<file path="src/rtl/trap_ctrl.sv">
// ============================================================================
// Module   : trap_ctrl
// Purpose  : Trap/interrupt controller placed in front of the CSR file.
//            Arbitrates synchronous exceptions, MRET and the three machine
//            interrupts (external, software, timer). It produces the
//            IntEntry/IntExit strobes and the mcause/mepc/mtval values for
//            the CSR file. It also issues a PC redirect to fetch through a
//            valid/ack handshake.
// Revision : 1.0 - initial release
//
// Ports
//   Clk, ResetN                  clock (rising edge), async active-low reset
//   ExtIrq                       async level external irq (synchronized here)
//   SoftIrq, TimerIrq            synchronous level interrupts
//   ExcValid/ExcCause/ExcPC/ExcMtval   exception request (held until ExcAck)
//   MretReq                      MRET request (held until MretAck)
//   InstBoundary, CurrPC         interrupt window and the PC saved as mepc
//   CsrStatus/CsrIe/CsrTvec/CsrEpc     current CSR state
//   IntEntry/IntExit             one-cycle strobes to the CSR file
//   IntCause/IntPC/IntMtval      trap values, valid while IntEntry=1
//   ExcAck, MretAck              one-cycle acceptance pulses
//   RedirectValid/RedirectPC/RedirectAck  fetch redirect handshake
//   Busy                         high in every state except IDLE
// ============================================================================
`default_nettype none

module trap_ctrl #(
  parameter int SYNC_STAGES = 2,     // legal range 2..4
  parameter bit VECTORED_EN = 1'b1
) (
  input  logic        Clk,
  input  logic        ResetN,
  input  logic        ExtIrq,
  input  logic        SoftIrq,
  input  logic        TimerIrq,
  input  logic        ExcValid,
  input  logic [3:0]  ExcCause,
  input  logic [31:0] ExcPC,
  input  logic [31:0] ExcMtval,
  input  logic        MretReq,
  input  logic        InstBoundary,
  input  logic [31:0] CurrPC,
  input  logic [31:0] CsrStatus,
  input  logic [31:0] CsrIe,
  input  logic [31:0] CsrTvec,
  input  logic [31:0] CsrEpc,
  output logic        IntEntry,
  output logic        IntExit,
  output logic [31:0] IntCause,
  output logic [31:0] IntPC,
  output logic [31:0] IntMtval,
  output logic        ExcAck,
  output logic        MretAck,
  output logic        RedirectValid,
  output logic [31:0] RedirectPC,
  input  logic        RedirectAck,
  output logic        Busy
);

  typedef enum logic [1:0] {
    IDLE     = 2'd0,
    ENTRY    = 2'd1,
    EXIT     = 2'd2,
    REDIRECT = 2'd3
  } state_t;

  localparam logic [3:0] CODE_MEI = 4'd11;
  localparam logic [3:0] CODE_MSI = 4'd3;
  localparam logic [3:0] CODE_MTI = 4'd7;

  state_t state;

  // External interrupt synchronizer; the MSB is the synchronized level.
  logic [SYNC_STAGES-1:0] ext_sync_q;
  logic                   ext_sync;

  logic        mei_pend;
  logic        msi_pend;
  logic        mti_pend;
  logic        irq_eligible;
  logic [3:0]  irq_code;

  // Kind and code of the trap that was latched in IDLE; used in ENTRY to
  // choose between the direct and the vectored target.
  logic        trap_is_irq;
  logic [3:0]  trap_code;

  logic [31:0] tvec_base;
  logic [31:0] entry_target;
  logic [31:0] exit_target;

  always_ff @(posedge Clk or negedge ResetN) begin
    if (!ResetN) begin
      ext_sync_q <= '0;
    end else begin
      ext_sync_q <= {ext_sync_q[SYNC_STAGES-2:0], ExtIrq};
    end
  end

  assign ext_sync = ext_sync_q[SYNC_STAGES-1];

  always_comb begin
    mei_pend     = ext_sync & CsrIe[11];
    msi_pend     = SoftIrq  & CsrIe[3];
    mti_pend     = TimerIrq & CsrIe[7];
    irq_eligible = CsrStatus[3] & InstBoundary & (mei_pend | msi_pend | mti_pend);

    // Fixed interrupt priority: external > software > timer.
    if (mei_pend) begin
      irq_code = CODE_MEI;
    end else if (msi_pend) begin
      irq_code = CODE_MSI;
    end else begin
      irq_code = CODE_MTI;
    end
  end

  always_comb begin
    tvec_base = {CsrTvec[31:2], 2'b00};
    // Only interrupts are vectored; exceptions always use the base address.
    if (VECTORED_EN && (CsrTvec[1:0] == 2'b01) && trap_is_irq) begin
      entry_target = tvec_base + {26'd0, trap_code, 2'b00};
    end else begin
      entry_target = tvec_base;
    end
    exit_target = {CsrEpc[31:1], 1'b0};
  end

  always_ff @(posedge Clk or negedge ResetN) begin
    if (!ResetN) begin
      state         <= IDLE;
      IntEntry      <= 1'b0;
      IntExit       <= 1'b0;
      IntCause      <= '0;
      IntPC         <= '0;
      IntMtval      <= '0;
      ExcAck        <= 1'b0;
      MretAck       <= 1'b0;
      RedirectValid <= 1'b0;
      RedirectPC    <= '0;
      Busy          <= 1'b0;
      trap_is_irq   <= 1'b0;
      trap_code     <= '0;
    end else begin
      // The strobes default low so each one lasts exactly one cycle.
      IntEntry <= 1'b0;
      IntExit  <= 1'b0;
      ExcAck   <= 1'b0;
      MretAck  <= 1'b0;

      case (state)
        IDLE: begin
          if (ExcValid) begin
            state       <= ENTRY;
            Busy        <= 1'b1;
            IntEntry    <= 1'b1;
            ExcAck      <= 1'b1;
            IntCause    <= {28'd0, ExcCause};
            IntPC       <= ExcPC;
            IntMtval    <= ExcMtval;
            trap_is_irq <= 1'b0;
            trap_code   <= ExcCause;
          end else if (MretReq) begin
            state   <= EXIT;
            Busy    <= 1'b1;
            IntExit <= 1'b1;
            MretAck <= 1'b1;
          end else if (irq_eligible) begin
            // The cause is captured here. A later drop of the request
            // does not cancel the trap.
            state       <= ENTRY;
            Busy        <= 1'b1;
            IntEntry    <= 1'b1;
            IntCause    <= {1'b1, 27'd0, irq_code};
            IntPC       <= CurrPC;
            IntMtval    <= '0;
            trap_is_irq <= 1'b1;
            trap_code   <= irq_code;
          end
        end

        ENTRY: begin
          state         <= REDIRECT;
          RedirectValid <= 1'b1;
          RedirectPC    <= entry_target;
        end

        EXIT: begin
          state         <= REDIRECT;
          RedirectValid <= 1'b1;
          RedirectPC    <= exit_target;
        end

        REDIRECT: begin
          if (RedirectAck) begin
            state         <= IDLE;
            RedirectValid <= 1'b0;
            Busy          <= 1'b0;
          end
        end

        default: begin
          state <= IDLE;
          Busy  <= 1'b0;
        end
      endcase
    end
  end

  // CSR bits that this block does not look at.
  logic unused_csr_bits;
  assign unused_csr_bits = ^{CsrStatus[31:4], CsrStatus[2:0],
                             CsrIe[31:12], CsrIe[10:8], CsrIe[6:4], CsrIe[2:0],
                             CsrEpc[0]};

endmodule

`default_nettype wire

</file>
<file path="config.mk">
export PLATFORM = asap7
export DESIGN_NAME = trap_ctrl
export DESIGN_NICKNAME = d
export VERILOG_FILES = /design/src/rtl/trap_ctrl.sv
export SDC_FILE = /design/constraint.sdc
export NUM_CORES = 1
export LEC_CHECK = 0
export ABC_CLOCK_PERIOD_IN_PS = 343
export BUFFER_PORTS_ARGS = -buffer_cell BUFx2_ASAP7_75t_R
export CAP_MARGIN = 20
export CORE_MARGIN = 1
export CORE_UTILIZATION = 37
export CORNER = BC
export CTS_BUF_LIST = BUFx16f_ASAP7_75t_R
export CTS_CLUSTER_DIAMETER = 50
export DETAILED_ROUTE_END_ITERATION = 12
export GPL_TIMING_DRIVEN = 0
export PLACE_DENSITY = 0.71
export SYNTH_ARGS = -nofsm -noshare
export SYNTH_HDL_FRONTEND = slang
export SYNTH_SLANG_ARGS = --single-unit
</file>
<file path="constraint.sdc">
# times in ps, capacitances in fF
create_clock -name Clk -period 343 [get_ports Clk]
set_input_delay 34.3 -clock Clk [delete_from_list [all_inputs] [get_ports Clk]]
set_output_delay 34.3 -clock Clk [all_outputs]
set_load 2 [all_outputs]
</file>
After elaboration in Yosys (flattened, before gate mapping):

Cells that the tools add are included.

* bits in registers: 142
* latch bits: 0
* memory bits (writable): 0
* memory bits (read-only): 0
* bits of input ports: 237
* output and inout bits: 134
* logic and storage cells: 77
* memories kept: 0

* add/subtract/negate cells: 1
* multipliers: 0
* div/mod/pow operators: 0
* $lt $le $gt $ge: 0
* equal/unequal tests: 7
* shifts and indexed selects: 0
* multiplexer cells: 38
* bitwise logic cells: 7
* reductions and logical operators: 11

Operator list (count)
* 32-bit two-way mux: 10
* 32-bit one-hot mux with 2 select lines: 1
* 32-bit by 6-bit adder with 32-bit output: 1
* 4-bit two-way mux: 4
* 1-bit two-way mux: 15
* 2-bit two-way mux: 4
* 2-bit nonzero test: 4
* 2-bit one-hot mux with 3 select lines: 1
* 3-bit AND reduction: 2
* 1-bit bitwise AND: 5
* 2-bit by 1-bit == test with 1-bit output, second input constant: 2
* 2-bit == test, second input constant: 2
* 2-bit != test, second input constant: 2
* 4-bit != test, second input constant: 1
* 1-bit one-hot mux with 2 select lines: 2
* 2-bit AND reduction: 2
* 3-bit two-way mux: 1
* 2-bit zero test: 1
* 1-bit OR: 2
* 2-bit OR reduction: 1
* 1-bit logical AND: 1

Depth between registers and ports, before layout:

Gate-level depths: netlist of the first run.

* depth after elaboration: 8
* mapped depth: 10

Least setup slack after synthesis of the first run:

OpenSTA, ideal clock, no wires.

* kind: register -> register
* start point: register trap_code[0]
* end point: register RedirectPC[28]
* setup time: 15.5 ps
* data arrival time: 266.3 ps
* data required time: 327.5 ps
* setup slack: 61.2 ps
* cell stages (with the launch flop): 11
* path buffers: 0
* period minus slack after synthesis: 281.8 ps
* path through: DFFASRHQNx1 INVx2 AND2x2 FAx1 MAJx2 AOI211x1 AND5x2 AND4x1 AND4x1 XNOR2x2 AOI221x1

* cells in the longest elaborated chain, start to end: 3

RTL lines
* start: declaration: line 86 `logic [3:0] trap_code;`
* start signal: assignment: line 162 `trap_code <= ExcCause;`
* start signal: assignment: line 178 `trap_code <= irq_code;`
* 32-bit by 6-bit adder with 32-bit output: line 122 `entry_target = tvec_base + {26'd0, trap_code, 2'b00};`
* 32-bit two-way mux: line 121 `if (VECTORED_EN && (CsrTvec[1:0] == 2'b01) && trap_is_irq) begin`
* 32-bit one-hot mux with 2 select lines: line 151 `case (state)`
* end signal: assignment: line 185 `RedirectPC <= entry_target;`
* end signal: assignment: line 191 `RedirectPC <= exit_target;`
* end: declaration: line 55 `output logic [31:0] RedirectPC,`

No other way between the ends.
A chain may end at the register's enable or synchronous reset.

Final worst setup path of the first run:

Same ends and word-level chain as after synthesis.

==> impl_metrics.py, run 1 <==
metrics = {
    "sta": {
        "drv_slew": 0,
        "grt_setup_unrepaired": "false",
        "relSlewSlack": 0.499,
        "fin_crit_ps": 302,
        "tightest_slew_ps": 160,
        "tns_ps": 0,
        "skew_ps": 3.51,
        "post-route-period-util": 0.880,
        "setup_violations": 0,
        "max_freq_mhz": 3310,
        "hold_viol_final": 0,
    },
    "critical_path": {
        "crit_path_end_kind": "flip-flop",
        "cp-start-kind": "flip-flop",
        "path_max_fanout": 5,
        "crit_type": "flip-flop to flip-flop",
        "arrival_ps": 326,
        "crit_required_ps": 367,
    },
    "cts": {
        "root_buffer": "BUFx16f",
        "numCtsBuffers": 9,
        "clkTransAtPathRegs_ps": 12,
        "cts_buffer_depth": 2,
        "insertion_delay_ps": 39,
        "htreeDepth": 3,
        "cts.sink_count": 109,
        "postCtsSetupBuffers": 0,
        "cts-resized-gates": 0,
        "cts_hold_buf": 1,
        "cts_tree": "built",
    },
    "synthesis": {
        "syn_area_um2": 94.1,
        "synth_comb_area_leader": "compound AO/OA/AOI/OAI gates",
        "synthAdderAreaFrac": 0.00356,
        "synth_area_leaders": "DFFASRHQNx1, INVx1, OA211x2, BUFx2, NAND2x1",
        "async_flop_share": 1.00,
        "synth_xor_area_frac": 0.0496,
        "synth-simple-area-share": 0.130,
        "synth_top_cells_by_count": "INVx1, DFFASRHQNx1, BUFx2",
        "synth-seq-cells": 109,
        "synth_compound_area_frac": 0.245,
        "yosysTopAreaCell": "DFFASRHQNx1",
        "yosys_most_used_dff": "DFFASRHQNx1",
        "synth.most_common_cell": "INVx1",
        "syn_inst": 697,
        "synth_cell_types": 35,
        "yosysSeqAreaShare": 0.439,
        "yosysWarnings": 1,
        "synth_top_area_share": 0.439,
        "syn_area_per_cell_um2": 0.135,
    },
    "place": {
        "place_hpwl_mm": 2.17,
        "placed_area_um2": 124,
        "port_buffers": 281,
        "place_congestion": 0.580,
    },
    "global_routing": {
        "m4_usage": 0.0685,
        "grt_busiest_layer": "M2",
        "gr-usage-m2": 0.209,
        "grt_pass1_vias": 7519,
        "grt_usage": 0.0993,
        "grt_max_degree": 60,
        "use_m3": 0.183,
        "grt_pass1_wl_mm": 4.06,
        "overflow": 0,
    },
    "pwr": {
        "max-vdd-ir-drop_mv": 6.83,
        "leakage_nw": 64.7,
        "power_density_nw_per_um2": 21200,
    },
    "detailed_routing": {
        "initialDrtViolationCount": 186,
        "firstDrtPassIters": 4,
        "routed_wl_mm": 2.70,
        "routed_via_density": 6.48,
        "detail_route.wl_per_cell_um": 2.17,
        "num_vias": 8074,
        "ant_nets": 0,
        "drcViolationCount": 0,
    },
    "layout": {
        "fin_util": 0.516,
        "design_area_um2": 128,
        "syn2layout_area_growth_pct": 36.3,
        "post_route_cells_drive_above_1_share": 0.436,
        "fin_nets": 1364,
        "antennaDiodeCount": 0,
    },
    "floorplanning": {
        "core-area_um2": 249,
        "die_area_um2": 322,
        "die_w_um": 17.9,
        "rows": 58,
        "floorplan.initialDensity": 0.378,
        "io-pin-count": 371,
        "dieHeight_um": 17.9,
    },
    "outcome": {
        "status": "finished clean",
    },
    "run": {
        "maxCapViolCount": 0,
    },
    "worst_hold_path": {
        "hold_class": "primary input to flip-flop",
    },
}
placed cells by master, fill, tap and decap left out, drive strengths merged, types with 5 or more instances in the layout:
cell type	netlist	final
BUF	72	364
INV	161	165
DFFASRHQN	109	109
TIEHI	1	109
NAND2	58	58
OA211	52	52
AOI21	40	40
AO32	33	33
TIELO	1	28
XNOR2	23	23
AND2	21	21
AO21	20	20
AND3	18	18
AOI221	11	11
OA21	10	10
AND4	10	10
AO221	10	10
AND5	9	9
AO22	6	6
OR3	6	6
XOR2	6	6
NOR2	5	5
routing by layer:
layer,up-vias,wire length (um)
M1,3019,-
M2,4196,906
M3,701,1190
M4,158,463
M5,0,144
M6,0,0
M7,-,0
area by class of cell:
cell class	instances	area, um^2
Fill cell	1354	120
Sequential cell	109	41.3
Multi-Input combinational cell	353	40.3
Timing Repair Buffer	283	20.9
Inverter	161	7.06
Tie cell	137	5.99
Buffer	72	5.34
Tap cell	116	3.38
Clock buffer	9	2.89
Clock inverter	6	1.08
power by group:
part           switching (mW)  leakage, nW  internal, mW
Sequential              0.137         12.9         0.804
Clock                   0.209         3.46         0.254
Combinational           0.691         48.3         0.625
stage by stage:
stage / std cells / total power, mW / worst slack, ps / hold slack (ps)
after detailed placement: 1230 / 2.28 / 46.1 / 31.6
after floorplan: 832 / 1.84 / 61.2 / 17.4
after global routing: 1246 / 2.82 / 35.3 / 4.26
final: 1246 / 2.72 / 41.2 / 6.02
after global placement: 1229 / 2.27 / 46.8 / 31.0
after CTS: 1246 / 2.74 / 42.5 / 3.95
worst max-delay path: stages, from the launching register on:
cell,delay [ps]
DFFASRHQNx1,47
INVx2,12
AND2x2,17
FAx1,19
MAJx2,28
AOI211x1,29
AND5x2,36
AND4x1,33
AND4x1,25
XNOR2x2,26
AOI221x1,10
kinds of logic after synthesis:
kind of cell             after synthesis
buffers and inverters                233
AO/OA/AOI/OAI                        190
AND/OR/NAND/NOR                      132
flip-flops                           109
XOR/XNOR                              29
adder cells (fa/ha/maj)                2
other                                  2
final timing paths:
path                             endpoint          start  cells after the start  slack (ps)
min                         ext_sync_q[0]         ExtIrq                      2           6
min in group asynchronous   RedirectPC[4]         ResetN                      1           9
max                        RedirectPC[28]   trap_code[0]                     10          41
max in group asynchronous       IntPC[28]         ResetN                      2         239
min reg2reg                 ext_sync_q[1]  ext_sync_q[0]                      1          31
max reg2reg                RedirectPC[28]   trap_code[0]                     10          41
sequential cells by signal (all words and copies together), names as in the netlist:
register / flops
state: 2
IntEntry: 1
RedirectValid: 1
RedirectPC: 31
IntMtval: 32
ext_sync_q: 2
MretAck: 1
IntCause: 2
Busy: 1
IntPC: 32
trap_code: 3
ExcAck: 1
Power figures use the tool's default switching activity.
==> run 2, diff against run 1 <==
--- a/config.mk
+++ b/config.mk
@@ -5,6 +5,7 @@
 export SDC_FILE = /design/constraint.sdc
 export NUM_CORES = 1
 export LEC_CHECK = 0
+export ABC_AREA = 1
 export ABC_CLOCK_PERIOD_IN_PS = 343
 export BUFFER_PORTS_ARGS = -buffer_cell BUFx2_ASAP7_75t_R
 export CAP_MARGIN = 20
@@ -15,7 +16,7 @@
 export CTS_CLUSTER_DIAMETER = 50
 export DETAILED_ROUTE_END_ITERATION = 12
 export GPL_TIMING_DRIVEN = 0
-export PLACE_DENSITY = 0.71
+export PLACE_DENSITY = 0.7
 export SYNTH_ARGS = -nofsm -noshare
 export SYNTH_HDL_FRONTEND = slang
 export SYNTH_SLANG_ARGS = --single-unit
==> run 2 against run 1 <==
Effect of this change:
- area after synthesis grew 9.2%
- critical path depth fell by 1
- count of clock-buffer cells in the layout unchanged
- first-iteration DRC count decreased by 19%
- sequential power down 2.8%
- via count up 5.3%
- cell count up 10%
- power up 4.4%
- clock power up 0.9%
- synthesized cell count is 17% higher
- critical endpoint is now RedirectPC[21]
- largest cell class is now multi-input combinational cells
- largest power group unchanged
==> impl_metrics.py, run 2 <==
metrics = {
    "global_routing": {
        "grt_max_degree": 42,
        "grt_pass1_vias": 8061,
        "grt_pass1_wl_mm": 4.19,
        "grt_usage": 0.0956,
        "overflow": 0,
    },
    "cts": {
        "cts_buffer_depth": 2,
        "clkTransAtPathRegs_ps": 14,
        "insertion_delay_ps": 40,
        "cts-resized-gates": 0,
        "numCtsBuffers": 9,
        "postCtsSetupBuffers": 0,
        "cts.sink_count": 109,
        "root_buffer": "BUFx16f",
        "htreeDepth": 3,
        "cts_tree": "built",
    },
    "critical_path": {
        "crit_path_end_kind": "flip-flop",
        "regToRegSetupSlack_ps": 105,
        "arrival_ps": 264,
        "timing.rr.end": "RedirectPC[21]",
        "ff2ff_path_depth": 9,
        "path_max_fanout": 5,
        "crit_required_ps": 369,
        "crit_type": "flip-flop to flip-flop",
        "r2r_start": "IntCause[3]",
        "cp-start-kind": "flip-flop",
    },
    "worst_hold_path": {
        "worstHoldStart": "ExtIrq",
        "hold_class": "primary input to flip-flop",
        "holdPathEnd": "ext_sync_q[0]",
        "hold_depth": 2,
    },
    "detailed_routing": {
        "routed_via_density": 6.20,
        "routed_wl_mm": 2.78,
        "initialDrtViolationCount": 151,
        "detail_route.wl_per_cell_um": 2.02,
        "firstDrtPassIters": 4,
        "drcViolationCount": 0,
        "num_vias": 8504,
        "ant_nets": 0,
    },
    "sta": {
        "tightest_slew_ps": 90.1,
        "fin_crit_ps": 238,
        "skew_ps": 4.53,
        "relSlewSlack": 0.719,
        "max_freq_mhz": 4200,
        "hold_viol_final": 0,
        "drv_slew": 0,
        "layout_setup_ws_ps": 105,
        "grt_setup_unrepaired": "false",
        "post-route-period-util": 0.693,
        "whs_ps": 4.35,
        "tns_ps": 0,
        "setup_violations": 0,
    },
    "place": {
        "post-place-ws_ps": 106,
        "port_buffers": 279,
        "placed_area_um2": 133,
        "place_congestion": 0.585,
        "dp_cells": 1354,
        "place_hpwl_mm": 2.30,
    },
    "floorplanning": {
        "io-pin-count": 371,
        "floorplan.initialDensity": 0.375,
        "die_area_um2": 348,
        "dieHeight_um": 18.7,
        "die_w_um": 18.7,
        "rows": 61,
        "core-area_um2": 274,
    },
    "pwr": {
        "leakage_nw": 66.7,
        "power_mw": 2.84,
        "max-vdd-ir-drop_mv": 7.19,
        "power_density_nw_per_um2": 20700,
    },
    "layout": {
        "post_route_cells_drive_above_1_share": 0.360,
        "antennaDiodeCount": 0,
        "reg_top3": "IntMtval (32), IntPC (32), RedirectPC (31)",
        "fin_nets": 1483,
        "syn2layout_area_growth_pct": 33.8,
        "final_common_cell": "BUFx2",
        "fin_util": 0.502,
        "stdcell_count": 1372,
        "design_area_um2": 138,
        "fillerInstances": 1503,
        "layout_common_cells": "BUFx2, INVx1, DFFASRHQNx1, TIEHIx1, AO21x1",
    },
    "synthesis": {
        "synth_comb_area_leader": "simple AND/OR/NAND/NOR gates",
        "synth_xor_area_frac": 0.0142,
        "syn_inst": 816,
        "syn_area_per_cell_um2": 0.126,
        "syn_area_um2": 103,
        "yosys_most_used_dff": "DFFASRHQNx1",
        "synth-seq-cells": 109,
        "synth_area_leaders": "DFFASRHQNx1, AO21x1, NOR2x1, INVx1, AO22x1",
        "synth_cell_types": 42,
        "async_flop_share": 1.00,
        "synth.most_common_cell": "INVx1",
        "synth_top_cells_by_count": "INVx1, DFFASRHQNx1, AO21x1",
        "synth_compound_area_frac": 0.213,
        "yosysWarnings": 1,
        "yosysTopAreaCell": "DFFASRHQNx1",
        "synth-simple-area-share": 0.245,
        "synth_top_area_share": 0.402,
        "synthAdderAreaFrac": 0.00199,
        "yosysSeqAreaShare": 0.402,
    },
    "run": {
        "maxCapViolCount": 0,
    },
    "outcome": {
        "status": "finished clean",
    },
}
run 2: changes by cell type after synthesis, sizes merged, moves of 11 or more:
cell	previous run	this run
NOR2	5	88
AO21	20	89
OA211	52	2
AO22	6	40
AO32	33	0
AND2	21	47
OAI21	2	24
XNOR2	23	2
AOI221	11	0
OR4	0	11
run 2: worst max path at each step:
stage,start,endpoint,slack (ps)
finish,IntCause[3],RedirectPC[21],105
global route,IntCause[3],RedirectPC[21],94
CTS,IntCause[3],RedirectPC[21],102
detailed placement,CsrTvec[2],RedirectPC[30],106
global placement,CsrTvec[2],RedirectPC[20],108
floorplan,trap_code[1],RedirectPC[20],125
run 2: worst max-delay path, stage by stage (launching register included):
cell	delay [ps]
DFFASRHQNx1	59
XOR2x2	36
NOR2x1	14
NAND2x1	13
OAI21x1	21
NAND3x2	23
NOR2x1	12
XOR2x2	26
NOR2x1	8
OAI21x1	10
run 2: timing repair:
item                                    CTS  global route
endpoints found under the setup margin    0             0
hold buffers                              2             0
hold endpoints to repair                  4             0
run 2: where the power goes:
| group | total [mW] | switching, mW | internal, mW |
|---|---|---|---|
| combinational | 1.46 | 0.812 | 0.646 |
| sequential | 0.915 | 0.124 | 0.791 |
| clock | 0.467 | 0.213 | 0.254 |
run 2: area by class of cell:
type | count | area [um^2] | share of cell area
multi-input combinational | 472 | 48.7 | 0.354
sequential | 109 | 41.3 | 0.300
timing repair buffer | 283 | 21.1 | 0.154
inverter | 169 | 7.54 | 0.0548
tie | 137 | 5.99 | 0.0436
buffer | 64 | 5.15 | 0.0374
tap | 122 | 3.56 | 0.0259
clock buffer | 9 | 2.89 | 0.0210
clock inverter | 7 | 1.28 | 0.00933
run 2: kinds of logic after synthesis:
family                     count (synthesis)
other                                      2
DFF                                      109
AOI/OAI and AO/OA                        203
and+or+nand+nor                          259
adders and majority gates                  1
buffers and inverters                    233
xor gates and xnor gates                   9
run 2: routing by layer:
layer	share of wire	up-vias	wire length, um	GRT usage
M5	0.073	4	203	0.0430
M3	0.44	542	1230	0.177
M1	-	3263	-	-
M6	0	4	0	0
M7	0	-	0	0
M2	0.36	4503	995	0.211
M4	0.12	188	347	0.0438
==> run 3, diff against run 2 <==
--- a/config.mk
+++ b/config.mk
@@ -6,7 +6,7 @@
 export NUM_CORES = 1
 export LEC_CHECK = 0
 export ABC_AREA = 1
-export ABC_CLOCK_PERIOD_IN_PS = 343
+export ABC_CLOCK_PERIOD_IN_PS = 230
 export BUFFER_PORTS_ARGS = -buffer_cell BUFx2_ASAP7_75t_R
 export CAP_MARGIN = 20
 export CORE_MARGIN = 1
==> constraint.sdc (replaced) <==
# times in ps, capacitances in fF
create_clock -name Clk -period 230 [get_ports Clk]
set_input_delay 23 -clock Clk [delete_from_list [all_inputs] [get_ports Clk]]
set_output_delay 23 -clock Clk [all_outputs]
set_load 2 [all_outputs]
==> run 3 against run 2 <==
Effect of this change:
- sequential power up 48%
- maximum frequency up 6.2%
- utilization increased by 1.7 points
- worst setup slack worse by 99 ps
- cell count is 4.4% higher
- clock power is 49% higher
- clock skew is 0.30 ps lower
- wire length grew 1.3%
- critical path type unchanged
- die area unchanged
==> impl_metrics.py, run 3 (synthesized netlist as in run 2, its figures left out) <==
metrics = {
    "place": {
        "placed_area_um2": 133,
        "place_congestion": 0.585,
        "place_hpwl_mm": 2.30,
        "port_buffers": 279,
    },
    "cts": {
        "cts_tree": "built",
        "clkTransAtPathRegs_ps": 14,
        "cts_buffer_depth": 2,
        "numCtsBuffers": 9,
        "root_buffer": "BUFx16f",
        "insertion_delay_ps": 40,
        "cts.sink_count": 109,
        "htreeDepth": 3,
    },
    "floorplanning": {
        "dieHeight_um": 18.7,
        "die_w_um": 18.7,
        "floorplan.initialDensity": 0.375,
        "die_area_um2": 348,
        "io-pin-count": 371,
        "core-area_um2": 274,
        "rows": 61,
    },
    "detailed_routing": {
        "ant_nets": 0,
        "routed_wl_mm": 2.81,
        "drcViolationCount": 0,
        "initialDrtViolationCount": 157,
        "detail_route.wl_per_cell_um": 1.96,
        "firstDrtPassIters": 4,
        "num_vias": 8789,
        "routed_via_density": 6.13,
    },
    "layout": {
        "design_area_um2": 142,
        "fillerInstances": 1506,
        "antennaDiodeCount": 0,
        "syn2layout_area_growth_pct": 38.5,
        "fin_util": 0.519,
        "layout_common_cells": "BUFx2, INVx1, DFFASRHQNx1, TIEHIx1, AO21x1",
        "post_route_cells_drive_above_1_share": 0.391,
        "reg_top3": "IntMtval (32), IntPC (32), RedirectPC (31)",
        "final_common_cell": "BUFx2",
        "fin_nets": 1544,
    },
    "global_routing": {
        "overflow": 0,
        "grt_usage": 0.0970,
        "grt_pass1_vias": 8418,
        "grt_max_degree": 42,
        "grt_pass1_wl_mm": 4.28,
    },
    "pwr": {
        "leakage_nw": 70.2,
        "max-vdd-ir-drop_mv": 10.6,
        "power_mw": 4.29,
        "power_density_nw_per_um2": 30200,
    },
    "sta": {
        "skew_ps": 4.23,
        "hold_viol_final": 0,
        "drv_slew": 0,
        "max_freq_mhz": 4460,
        "relSlewSlack": 0.737,
        "tightest_slew_ps": 84.0,
        "fin_crit_ps": 224,
        "post-route-period-util": 0.974,
        "setup_violations": 0,
        "whs_ps": 2.80,
    },
    "critical_path": {
        "crit_path_end_kind": "flip-flop",
        "crit_required_ps": 256,
        "cp-start-kind": "flip-flop",
        "path_max_fanout": 4,
        "crit_type": "flip-flop to flip-flop",
        "arrival_ps": 250,
    },
    "run": {
        "maxCapViolCount": 0,
    },
    "worst_hold_path": {
        "hold_class": "primary input to async pin",
    },
    "outcome": {
        "status": "finished clean",
    },
}
run 3: cell type report:
cell class                      instances  area (um^2)  share of cell area
Multi-Input combinational cell        472         48.7               0.342
Tap cell                              122         3.56              0.0250
Clock buffer                            9         2.89              0.0203
Clock inverter                          7         1.28             0.00902
Buffer                                 63         5.07              0.0357
Tie cell                              137         5.99              0.0421
Sequential cell                       109         41.3               0.290
Timing Repair Buffer                  345         25.9               0.182
Inverter                              169         7.57              0.0532
run 3: critical path, cell delays in order (launching register included):
cell and delay (ps):
DFFASRHQNx1 50, XOR2x2 31, NOR2x1 12, NAND2x1 12, OAI21x1 20, NAND3x2 24, BUFx3 17, OAI21x1 8
NAND2x1 13, AOI21x1 9, AOI21x1 10
run 3: where the power goes:
part	internal (mW)	switching, mW	total (mW)
Combinational	1.01	1.24	2.24
Sequential	1.18	0.173	1.35
Clock	0.379	0.317	0.696
run 3: layer usage:
layer	GRT usage	wire length, um
M3	0.186	1270
M5	0.0384	183
M4	0.0412	342
M2	0.214	1010
M7	0	0
M6	0	0
run 3: worst paths after layout:
| kind | startpoint | to | slack [ps] | depth (start not counted) |
|---|---|---|---|---|
| hold / removal | ResetN | IntPC[27] | 3 | 2 |
| setup / recovery | IntCause[3] | RedirectPC[17] | 6 | 10 |
| max in group asynchronous | ResetN | IntMtval[14] | 159 | 3 |
| min in group Clk | CsrEpc[5] | RedirectPC[5] | 4 | 2 |
| hold reg to reg | ext_sync_q[0] | ext_sync_q[1] | 32 | 1 |
| setup reg to reg | IntCause[3] | RedirectPC[17] | 6 | 10 |
run 3: metrics by stage:
stage,setup WS [ps],TNS (ps),cells
global route,-0.366,-0.576,1433
global placement,-4.06,-9.40,1352
detailed placement,-4.67,-9.84,1354
CTS,0.297,0,1426
finish,5.97,0,1433
floorplan,12.4,0,951
run 3: timing repair:
action                                 in CTS  in global routing
hold buffers                               50                  0
gates resized for setup                     1                  1
endpoints found under the hold margin      74                  0
setup endpoints to repair                  10                  9
setup buffers                               6                  8
pin swaps                                   1                  9
